File: src/rtl/porta_z80_bus_master.sv
// Z80 bus master: turns one command at a time into Z80 T-state bus cycles
// (memory, I/O, opcode fetch with refresh) and returns a one-clock response.
module porta_z80_bus_master #(
    parameter int WAIT_LIMIT = 255
) (
    input  logic        clk,
    input  logic        RESETn,
    input  logic        cmd_valid,
    output logic        cmd_ready,
    input  logic [2:0]  cmd_type,
    input  logic [15:0] cmd_addr,
    input  logic [7:0]  cmd_wdata,
    output logic        rsp_valid,
    output logic [7:0]  rsp_rdata,
    output logic        rsp_err,
    output logic        rsp_timeout,
    output logic [15:0] A,
    output logic [7:0]  D_out,
    output logic        D_oe,
    input  logic [7:0]  D_in,
    output logic        MREQn,
    output logic        IORQn,
    output logic        RDn,
    output logic        WRn,
    output logic        M1n,
    output logic        RFSHn,
    input  logic        WAITn
);
    localparam int WCW = (WAIT_LIMIT < 2) ? 1 : $clog2(WAIT_LIMIT + 1);
    localparam logic [WCW-1:0] WAIT_MAX = WCW'(WAIT_LIMIT);

    typedef enum logic [2:0] {S_IDLE, S_T1, S_T2, S_TWA, S_TW, S_T3, S_T4} state_t;

    state_t         state_reg, state_next;
    logic [WCW-1:0] wait_cnt_reg, wait_cnt_next;
    logic [2:0]     type_reg;
    logic [15:0]    a_reg;
    logic [7:0]     d_out_reg;
    logic [7:0]     fetch_data_reg;
    logic [6:0]     r_reg;
    logic           run_reg;
    logic           rsp_valid_reg, rsp_err_reg, rsp_timeout_reg;
    logic [7:0]     rsp_rdata_reg;
    logic           timeout_now;

    wire accept    = cmd_valid && cmd_ready;
    wire reserved  = (cmd_type >= 3'd5);
    wire is_mrd    = (type_reg == 3'd0);
    wire is_mwr    = (type_reg == 3'd1);
    wire is_ird    = (type_reg == 3'd2);
    wire is_iwr    = (type_reg == 3'd3);
    wire is_fetch  = (type_reg == 3'd4);
    wire is_io     = is_ird || is_iwr;

    // Ready only once the first clean clock after reset release has passed.
    assign cmd_ready   = (state_reg == S_IDLE) && run_reg;
    assign rsp_valid   = rsp_valid_reg;
    assign rsp_rdata   = rsp_rdata_reg;
    assign rsp_err     = rsp_err_reg;
    assign rsp_timeout = rsp_timeout_reg;
    assign A           = a_reg;
    assign D_out       = d_out_reg;

    always_comb begin
        state_next    = state_reg;
        wait_cnt_next = wait_cnt_reg;
        timeout_now   = 1'b0;
        MREQn = 1'b1; IORQn = 1'b1; RDn = 1'b1; WRn = 1'b1;
        M1n   = 1'b1; RFSHn = 1'b1; D_oe = 1'b0;

        case (state_reg)
            S_IDLE: if (accept && !reserved) state_next = S_T1;
            S_T1:   state_next = S_T2;
            S_T2, S_TWA: begin
                if (state_reg == S_T2 && is_io) begin
                    state_next = S_TWA;
                end else if (WAITn) begin
                    state_next = S_T3;
                end else begin
                    state_next    = S_TW;
                    wait_cnt_next = WCW'(1);
                end
            end
            S_TW: begin
                if (WAITn) begin
                    state_next = S_T3;
                end else if (wait_cnt_reg >= WAIT_MAX) begin
                    state_next  = S_IDLE;
                    timeout_now = 1'b1;
                end else begin
                    wait_cnt_next = wait_cnt_reg + 1'b1;
                end
            end
            S_T3:    state_next = is_fetch ? S_T4 : S_IDLE;
            S_T4:    state_next = S_IDLE;
            default: state_next = S_IDLE;
        endcase

        // Access phase: T1 through the wait states, plus T3 of non-fetch cycles.
        if (state_reg == S_T1 || state_reg == S_T2 || state_reg == S_TWA ||
            state_reg == S_TW || (state_reg == S_T3 && !is_fetch)) begin
            if (is_mrd || is_fetch) begin
                MREQn = 1'b0;
                RDn   = 1'b0;
            end
            if (is_fetch) M1n = 1'b0;
            if (is_mwr) begin
                D_oe = 1'b1;
                if (state_reg != S_T1) begin
                    MREQn = 1'b0;
                    WRn   = 1'b0;
                end
            end
            if (is_ird && state_reg != S_T1) begin
                IORQn = 1'b0;
                RDn   = 1'b0;
            end
            if (is_iwr && state_reg != S_T1) begin
                IORQn = 1'b0;
                WRn   = 1'b0;
                D_oe  = 1'b1;
            end
        end
        if (state_reg == S_T3 && is_fetch) RFSHn = 1'b0;
        if (state_reg == S_T4) begin
            RFSHn = 1'b0;
            MREQn = 1'b0;
        end
    end

    always_ff @(posedge clk) begin
        if (!RESETn) begin
            state_reg       <= S_IDLE;
            wait_cnt_reg    <= '0;
            type_reg        <= 3'd0;
            a_reg           <= 16'h0000;
            d_out_reg       <= 8'h00;
            fetch_data_reg  <= 8'h00;
            r_reg           <= 7'd0;
            run_reg         <= 1'b0;
            rsp_valid_reg   <= 1'b0;
            rsp_err_reg     <= 1'b0;
            rsp_timeout_reg <= 1'b0;
            rsp_rdata_reg   <= 8'h00;
        end else begin
            run_reg         <= 1'b1;
            state_reg       <= state_next;
            wait_cnt_reg    <= wait_cnt_next;
            rsp_valid_reg   <= 1'b0;
            rsp_err_reg     <= 1'b0;
            rsp_timeout_reg <= 1'b0;

            if (accept) begin
                if (reserved) begin
                    rsp_valid_reg <= 1'b1;
                    rsp_err_reg   <= 1'b1;
                    rsp_rdata_reg <= 8'h00;
                end else begin
                    type_reg  <= cmd_type;
                    a_reg     <= cmd_addr;
                    d_out_reg <= cmd_wdata;
                end
            end

            // Opcode is taken before the bus switches to the refresh address.
            if (is_fetch && state_next == S_T3 && state_reg != S_T3) begin
                fetch_data_reg <= D_in;
                a_reg          <= {9'b0, r_reg};
            end

            if (state_reg == S_T3 && !is_fetch) begin
                rsp_valid_reg <= 1'b1;
                rsp_rdata_reg <= (is_mrd || is_ird) ? D_in : 8'h00;
            end

            if (state_reg == S_T4) begin
                rsp_valid_reg <= 1'b1;
                rsp_rdata_reg <= fetch_data_reg;
                r_reg         <= r_reg + 7'd1;
            end

            if (timeout_now) begin
                rsp_valid_reg   <= 1'b1;
                rsp_timeout_reg <= 1'b1;
                rsp_rdata_reg   <= 8'h00;
            end
        end
    end
endmodule

File: config.mk
export PLATFORM = ihp-sg13g2
export DESIGN_NAME = porta_z80_bus_master
export DESIGN_NICKNAME = d
export VERILOG_FILES = /design/src/rtl/porta_z80_bus_master.sv
export SDC_FILE = /design/constraint.sdc
export NUM_CORES = 1
export LEC_CHECK = 0
export BUFFER_PORTS_ARGS = -buffer_cell sg13g2_buf_1
export CORE_MARGIN = 20
export CORE_UTILIZATION = 55
export CTS_BUF_LIST = sg13g2_buf_4 sg13g2_buf_8
export CTS_CLUSTER_SIZE = 7
export DETAILED_ROUTE_END_ITERATION = 10
export GPL_ROUTABILITY_DRIVEN = 0
export HOLD_SLACK_MARGIN = 0.03
export PLACE_DENSITY_LB_ADDON = 0.1
export SYNTH_ARGS = -nofsm -noshare
export SYNTH_HDL_FRONTEND = slang
export SYNTH_SLANG_ARGS = --single-unit
File: constraint.sdc
create_clock -name clk -period 1.67 [get_ports clk]
set_input_delay 0.334 -clock clk [delete_from_list [all_inputs] [get_ports clk]]
set_output_delay 0.334 -clock clk [all_outputs]
set_load 0.03 [all_outputs]
==> flow_summary.yaml, run 1 <==
run_status:
  status: "finished, violations left"
  violations: "max-fanout violations"
worst_setup_path:
  crit_type: "flop to output port"
  cp.required_ns: 1.34
  arrival_ns: 1.28
  critPathLaunchType: "flop"
  end_kind: "output port"
  startpoint: "state_reg[0]$_SDFF_PN0_"
  r2r_start: "state_reg[0]$_SDFF_PN0_"
  cp_max_fo: 7
min_path:
  worstHoldStart: "cmd_wdata[0]"
  hold_path_class: "primary input to flop"
timing:
  final_max_slew_viol_count: 0
  worst_pin_slew_ns: 0.437
  max_freq_mhz: 621
  setup_viol: 0
  relSlewSlack_pct: 82.6
  skew_ns: 0.00386
  tns_ns: 0
  drv_fanout: 1
  period_needed_ns: 1.61
  min_period_over_period_pct: 96.4
  final-hold-violation-count: 0
place:
  port_buffers: 81
  hpwl_mm: 9.59
  placed_cells: 528
clocking:
  numCtsBuffers: 17
  clkSinkCount: 65
  clkTransAtPathRegs_ns: 0.03
  cts_root_buf: "buf_4"
  cts_setup_buffers: 0
  clockBufferDepth: 2
  htreeDepth: 4
  clk_latency_ns: 0.33
  cts_tree: "done"
yosys:
  syn_inst: 371
  yosysUniqueCellTypes: 32
  ys_ff_latch: 65
  syn_avg_cell_area_sq_um: 16.5
  ys_seq_area_share_pct: 52.0
  yosys_most_used_dff: "dfrbpq_1"
  ys_warn_count: 1
  synth_area_sq_um: 6120
cells_and_area:
  final_nets: 586
  diodes: 0
  drive_gt1_share_pct: 4.64
  largest_reg_flops: 16
  fill_cells: 508
  syn2layout_area_growth_pct: 25.3
  finalNonFillerCells: 560
floorplan:
  die_area_sq_um: 21200
  io_pins: 82
  die_w_um: 146
  rows: 27
  n_tap_cell: 0
  die_h_um: 146
  core_area_sq_um: 10700
  start_util_pct: 57.1
power_and_ir_drop:
  vdd_drop_max_mv: 5.27
  total_power_w: 0.00359
  powerDensity_nw_per_um2: 468
  p_leak_nw: 229
drt:
  drtIter0Drc: 173
  detail_route.wl_per_cell_um: 21.6
  dr_wl_metal3_mm: 4.99
  via_count: 3023
  wirelength_mm: 12.1
  drc: 0
  viasPerCell: 5.40
  wl_metal4_um: 399
  drtAntennaViolNets: 0
  drt-metal2-wl_mm: 6.72
  maxUsedRoutingLayer: "Metal4"
  drtPass1Iterations: 4
global_routing:
  gr-usage-all-layers_pct: 7.90
  grt_max_degree: 17
  grt_antenna_before_repair: 0
  grt_overflow: 0
  grt_pass1_vias: 3047
  grt_first_pass_wirelength_mm: 19.2
job:
  drv_cap: 0
stage by stage:
step	area, sq um	util, %	setup WS (ns)	hold WS [ns]
global route	7670	71.5	-0.0234	0.160
CTS	7660	71.4	0.0443	0.162
detailed placement	7190	67.0	0.0799	0.289
floorplan	6590	-	0.216	0.281
finish	7670	71.5	0.0606	0.174
global placement	7190	67.0	0.160	0.285
cells by family after synthesis:
| kind of cell | Yosys count | share of synthesized area (%) |
|---|---|---|
| XOR/XNOR | 7 | 1.66 |
| AO/OA/AOI/OAI | 75 | 12.0 |
| AND/OR/NAND/NOR | 169 | 24.3 |
| multiplexers | 15 | 4.44 |
| buffers and inverters | 39 | 5.45 |
| other | 1 | 0.119 |
| flip-flops | 65 | 52.0 |
area by class of cell:
type | count | area, sq um | share of cell area [%]
Multi-Input combinational cell | 266 | 2600 | 33.9
Sequential cell | 65 | 3180 | 41.5
Clock buffer | 17 | 392 | 5.11
Timing Repair Buffer | 118 | 864 | 11.3
Clock inverter | 15 | 81.6 | 1.06
Inverter | 14 | 76.2 | 0.993
Tie cell | 65 | 472 | 6.15
final timing paths:
path	end	slack (ns)	cells after the start
setup / recovery	MREQn	0.06	7
hold / removal	D_out[0]$_SDFFE_PN0P_	0.17	3
setup reg to reg	A[4]$_SDFFE_PN0P_	0.15	7
hold reg to reg	D_out[5]$_SDFFE_PN0P_	0.30	2
worst max-delay path, cell delays in order (launching register included):
cell and delay (ns):
dfrbpq_1 0.23, nor2_2 0.12, buf_1 0.16, nand2_1 0.12, a21oi_1 0.08, nor2_1 0.04
nor2_1 0.07, buf_2 0.13
metal layers:
layer / up-vias / global-route usage [%]
Metal1: 1619 / -
Metal2: 1341 / 21.0
Metal3: 63 / 11.7
Metal4: 0 / 0
Metal5: - / 0
synth_stat cells, types with 2 or more instances:
library cell	count	area [sq um]
and2_1	39	354
o21ai_1	14	127
a21oi_1	43	390
nor2b_1	7	63.5
xnor2_1	5	72.6
and4_1	6	87.1
dfrbpq_1	65	3180
a22oi_1	9	97.6
a221oi_1	4	58.1
nor2_1	25	181
buf_8	4	94.3
a21o_1	5	63.5
buf_2	2	18.1
nand2_1	44	319
buf_1	18	131
inv_1	14	76.2
nand4_1	7	76.2
nor3_1	12	109
mux2_1	15	272
nand3_1	17	154
xor2_1	2	29.0
nand2b_1	4	36.3
power breakdown:
group	total, W	internal, W	switching [W]
clock	0.00120	0.000747	0.000456
combinational	0.000227	0.0000741	0.000153
sequential	0.00216	0.00215	0.0000151
total	0.00359	0.00297	0.000623
cells in the final DEF (no fill, tap or decap), types with 9 or more instances in the layout:
cell type / n
nand3_1: 17
inv_1: 29
mux2_1: 15
nand2_1: 44
o21ai_1: 14
nor2_1: 24
and2_1: 39
dfrbpq_1: 65
buf_8: 16
tiehi: 65
buf_1: 114
a22oi_1: 9
a21oi_1: 43
nor3_1: 12
timing repair:
action / CTS / global route
hold buffers: 0 / 0
endpoints found under the setup margin: 0 / 3
gates resized for setup: 0 / 4
Power figures use the tool's default switching activity.
==> run 2: changes to the inputs <==
CELL_PAD_IN_SITES_DETAIL_PLACEMENT = 1   (was unset)
CELL_PAD_IN_SITES_GLOBAL_PLACEMENT = 2   (was unset)
CORE_UTILIZATION = 36   (was 55)
==> flow_summary.yaml, run 2 (same netlist as run 1, synthesis figures left out) <==
run_status:
  status: "finished, violations left"
  violations: "max-fanout violations"
floorplan:
  core_area_sq_um: 16200
  die_w_um: 170
  die_area_sq_um: 29000
  io_pins: 82
  n_tap_cell: 0
  die_h_um: 170
  rows: 33
  start_util_pct: 37.7
timing:
  final-hold-violation-count: 0
  final_max_slew_viol_count: 0
  skew_ns: 0.00886
  setup_viol: 0
  drv_fanout: 1
  worst_pin_slew_ns: 0.372
  max_freq_mhz: 636
  period_needed_ns: 1.57
  min_period_over_period_pct: 94.1
  relSlewSlack_pct: 85.2
cells_and_area:
  final_cell_mix: "buf_1, tiehi, dfrbpq_1"
  diodes: 0
  final_nets: 589
  drive_gt1_share_pct: 6.39
  largest_reg_flops: 16
  final_cell_area_sq_um: 7800
  mostFrequentLayoutCell: "buf_1"
  syn2layout_area_growth_pct: 27.3
  final_core_util_pct: 48.0
worst_setup_path:
  r2r_start: "state_reg[0]$_SDFF_PN0_"
  cp_max_fo: 7
  arrival_ns: 1.24
  cp.required_ns: 1.34
  r2r_cells: 6
  crit_type: "flop to output port"
  end_kind: "output port"
  reg2reg_slack_ns: 0.18
  critPathLaunchType: "flop"
  r2r_end: "fetch_data_reg[1]$_SDFFE_PN0P_"
drt:
  drtPass1Iterations: 4
  drtIter0Drc: 75
  viasPerCell: 5.23
  drc: 0
  drtAntennaViolNets: 0
  wl_metal4_um: 189
  dr_wl_metal3_mm: 6.32
  detail_route.wl_per_cell_um: 23.2
  drt-metal2-wl_mm: 6.54
  wirelength_mm: 13.0
  via_count: 2947
global_routing:
  grt_overflow: 0
  grt_pass1_vias: 3241
  gr-usage-all-layers_pct: 6.27
  grt_max_degree: 17
  grt_antenna_before_repair: 0
  grt_first_pass_wirelength_mm: 20.4
min_path:
  hold_path_class: "primary input to flop"
  worstHoldStart: "cmd_wdata[4]"
  min_to: "D_out[4]$_SDFFE_PN0P_"
  holdPathStages: 3
power_and_ir_drop:
  total_power_w: 0.00363
  vdd_drop_max_mv: 3.94
  p_leak_nw: 506
  powerDensity_nw_per_um2: 466
clocking:
  cts_tree: "done"
  clockBufferDepth: 2
  clkTransAtPathRegs_ns: 0.03
  cts_root_buf: "buf_4"
  hold_buffers: 0
  clkSinkCount: 65
  numCtsBuffers: 17
  clk_latency_ns: 0.34
  htreeDepth: 4
place:
  place_area_sq_um: 7280
  port_buffers: 81
  hpwl_mm: 10.3
job:
  drv_cap: 0
[run 2: cell types whose count changed in the layout (fill, tap and decap cells not counted)]
| cell | before | now |
|---|---|---|
| dfrbpq_2 | 0 | 2 |
| buf_4 | 1 | 3 |
| dfrbpq_1 | 65 | 63 |
| nand2_1 | 44 | 43 |
| nand2_2 | 0 | 1 |
| buf_1 | 114 | 110 |
| buf_8 | 16 | 21 |
[run 2: routing by layer]
layer | track usage, % | share of wire, % | up-vias
Metal5 | 0 | 0 | -
Metal4 | 0 | 1.4 | 0
Metal3 | 10.8 | 48 | 22
Metal2 | 14.7 | 50 | 1305
Metal1 | - | - | 1620
[run 2: worst max-delay path by stage]
| stage | start | endpoint | slack [ns] | cells after the start |
|---|---|---|---|---|
| 5_1_grt | state_reg[0]$_SDFF_PN0_ | MREQn | -0.01 | 6 |
| 3_5_place_dp | cmd_type[0] | fetch_data_reg[5]$_SDFFE_PN0P_ | 0.04 | 7 |
| 6_report | state_reg[1]$_SDFF_PN0_ | MREQn | 0.1 | 7 |
| 4_1_cts | state_reg[2]$_SDFF_PN0_ | MREQn | 0.03 | 8 |
| 2_1_floorplan | cmd_type[0] | A[0]$_SDFFE_PN0P_ | 0.22 | 7 |
| 3_3_place_gp | cmd_type[0] | fetch_data_reg[2]$_SDFFE_PN0P_ | 0.11 | 7 |
[run 2: final cells by class]
type                    count  area (sq um)
clock buffers              17           392
clock inverters            15          81.6
fillers                  1162          8430
inverters                  14          76.2
multi-input cells         266          2610
flip-flops and latches     65          3190
tie cells                  65           472
repair buffers            121           982
[run 2: critical path, cell delays in order (launching register included)]
cell	delay (ns)
dfrbpq_1	0.21
buf_1	0.17
xnor2_1	0.13
nor2_2	0.06
a21oi_1	0.09
nor2_1	0.05
nor2_1	0.07
buf_2	0.13
[run 2: repair_timing]
| item | CTS | global route |
|---|---|---|
| endpoints found under the setup margin | 1 | 2 |
| setup buffers | 0 | 0 |
| gates resized for setup | 4 | 7 |
[run 2: power breakdown]
group	internal (W)	total, W	switching, W
Combinational	0.0000798	0.000237	0.000157
Sequential	0.00215	0.00216	0.0000133
Clock	0.000748	0.00123	0.000484
Total	0.00298	0.00363	0.000654
[run 2: stage by stage]
stage	instances	hold slack (ns)	TNS (ns)	setup slack (ns)
after CTS	563	0.154	0	0.0283
after global placement	531	0.284	0	0.106
after global routing	563	0.145	-0.0132	-0.0132
after detailed placement	531	0.291	0	0.0417
after floorplan	435	0.281	0	0.216
final	563	0.168	0	0.0980
==> run 3: changes to the inputs <==
--- a/config.mk
+++ b/config.mk
@@ -17,4 +17,5 @@
 export HOLD_SLACK_MARGIN = 0.03
 export PLACE_DENSITY_LB_ADDON = 0.1
+export REMOVE_ABC_BUFFERS = 1
 export SYNTH_ARGS = -nofsm -noshare
 export SYNTH_HDL_FRONTEND = slang
==> constraint.sdc (replaced) <==
create_clock -name clk -period 1.67 [get_ports clk]
set_input_delay 0.334 -clock clk [delete_from_list [all_inputs] [get_ports clk]]
set_output_delay 0.334 -clock clk [all_outputs]
set_load 0.05 [all_outputs]
==> flow_summary.yaml, run 3 (same netlist as run 1, synthesis figures left out) <==
drt:
  wirelength_mm: 13.4
  drtAntennaViolNets: 0
  detail_route.wl_per_cell_um: 23.8
  drc: 0
  via_count: 2913
  drtPass1Iterations: 4
  drtIter0Drc: 84
  viasPerCell: 5.18
cells_and_area:
  fill_cells: 1160
  largest_reg_flops: 16
  final_cell_mix: "buf_1, tiehi, dfrbpq_1"
  syn2layout_area_growth_pct: 26.0
  diodes: 0
  drive_gt1_share_pct: 5.69
  finalNonFillerCells: 562
  mostFrequentLayoutCell: "buf_1"
  final_nets: 588
timing:
  max_freq_mhz: 645
  final-hold-violation-count: 0
  setup_viol: 0
  worst_pin_slew_ns: 0.360
  period_needed_ns: 1.55
  skew_ns: 0.00581
  final_max_slew_viol_count: 0
  tns_ns: 0
  setup_slack_ns: 0.119
  relSlewSlack_pct: 85.6
  fin_hold_ws_ns: 0.169
  rsz0062_at_grt: "no"
  min_period_over_period_pct: 92.9
  drv_fanout: 1
run_status:
  status: "finished, violations left"
  violations: "max-fanout violations"
floorplan:
  n_tap_cell: 0
  io_pins: 82
  die_area_sq_um: 29000
  die_h_um: 170
  die_w_um: 170
  start_util_pct: 37.7
  rows: 33
  core_area_sq_um: 16200
worst_setup_path:
  cp_max_fo: 6
  arrival_ns: 1.22
  crit_type: "flop to output port"
  cp.required_ns: 1.34
  end_kind: "output port"
  reg2reg_slack_ns: 0.18
  r2r_end: "A[0]$_SDFFE_PN0P_"
  critPathLaunchType: "flop"
  r2r_cells: 6
  r2r_start: "type_reg[1]$_SDFFE_PN0P_"
min_path:
  min_to: "D_out[1]$_SDFFE_PN0P_"
  holdPathStages: 3
  worstHoldStart: "cmd_wdata[1]"
  hold_path_class: "primary input to flop"
clocking:
  htreeDepth: 4
  clkSinkCount: 65
  numCtsBuffers: 17
  cts_root_buf: "buf_4"
  cts_tree: "done"
  clkTransAtPathRegs_ns: 0.03
  clockBufferDepth: 2
  clk_latency_ns: 0.33
power_and_ir_drop:
  p_leak_nw: 510
  vdd_drop_max_mv: 6.53
  powerDensity_nw_per_um2: 474
place:
  hpwl_mm: 10.7
  port_buffers: 81
  dp_slack_ns: 0.101
  placed_cells: 530
global_routing:
  grt_overflow: 0
  grt_pass1_vias: 3194
  grt_max_degree: 17
  grt_first_pass_wirelength_mm: 21.0
  gr-usage-all-layers_pct: 6.49
  grt_antenna_before_repair: 0
job:
  drv_cap: 0
-- run 3: cell count changes in the layout (fill, tap and decap cells not counted), sizes merged --
cell,change
buf,-1
-- run 3: through the flow --
stage | instance area [sq um] | utilization (%) | power [W]
5_1_grt | 7710 | 47.5 | 0.00380
4_1_cts | 7690 | 47.4 | 0.00370
6_report | 7710 | 47.5 | 0.00366
3_5_place_dp | 7210 | 44.4 | 0.00244
2_1_floorplan | 6330 | - | 0.00234
3_3_place_gp | 7210 | 44.4 | 0.00244
-- run 3: how the worst max path moves through the flow --
stage | from | endpoint | slack (ns) | depth (start not counted)
floorplan | cmd_type[0] | A[0]$_SDFFE_PN0P_ | -0.23 | 5
global placement | cmd_type[0] | A[6]$_SDFFE_PN0P_ | 0.13 | 7
detailed placement | cmd_type[0] | A[6]$_SDFFE_PN0P_ | 0.10 | 7
CTS | type_reg[1]$_SDFFE_PN0P_ | RFSHn | 0.02 | 5
global route | state_reg[0]$_SDFF_PN0_ | MREQn | 0.01 | 6
finish | state_reg[1]$_SDFF_PN0_ | MREQn | 0.12 | 7
-- run 3: worst max-delay path, stage by stage (launching register included) --
cell      delay [ns]
dfrbpq_1        0.22
buf_2           0.14
xnor2_1         0.10
nor2_1          0.06
a21oi_1         0.07
nor2_1          0.04
nor2_1          0.09
buf_4           0.15
-- run 3: layer usage --
| metal | wire [um] | vias up | track usage (%) |
|---|---|---|---|
| Metal4 | 42 | 0 | 0 |
| Metal2 | 7670 | 1277 | 16.7 |
| Metal5 | 0 | - | 0 |
| Metal1 | - | 1623 | - |
| Metal3 | 5680 | 13 | 10.1 |
-- run 3: layout make-up --
| type | count | area (sq um) | share of cell area (%) |
|---|---|---|---|
| multi-input combinational | 266 | 2610 | 33.8 |
| clock buffer | 17 | 392 | 5.08 |
| tie | 65 | 472 | 6.11 |
| clock inverter | 15 | 81.6 | 1.06 |
| timing repair buffer | 120 | 902 | 11.7 |
| inverter | 14 | 76.2 | 0.988 |
| sequential | 65 | 3190 | 41.3 |
-- run 3: timing repair --
item                       in CTS  in global routing
pin swaps                       0                  0
hold buffers                    0                  0
setup endpoints to repair       2                  5
gates cloned                    0                  0
setup buffers                   0                  0
hold endpoints to repair        0                  0
gates resized for setup         3                  7
-- run 3: power by group --
part	internal, W	switching, W	total (W)
Combinational	0.0000771	0.000179	0.000256
Clock	0.000748	0.000491	0.00124
Sequential	0.00215	0.0000165	0.00216
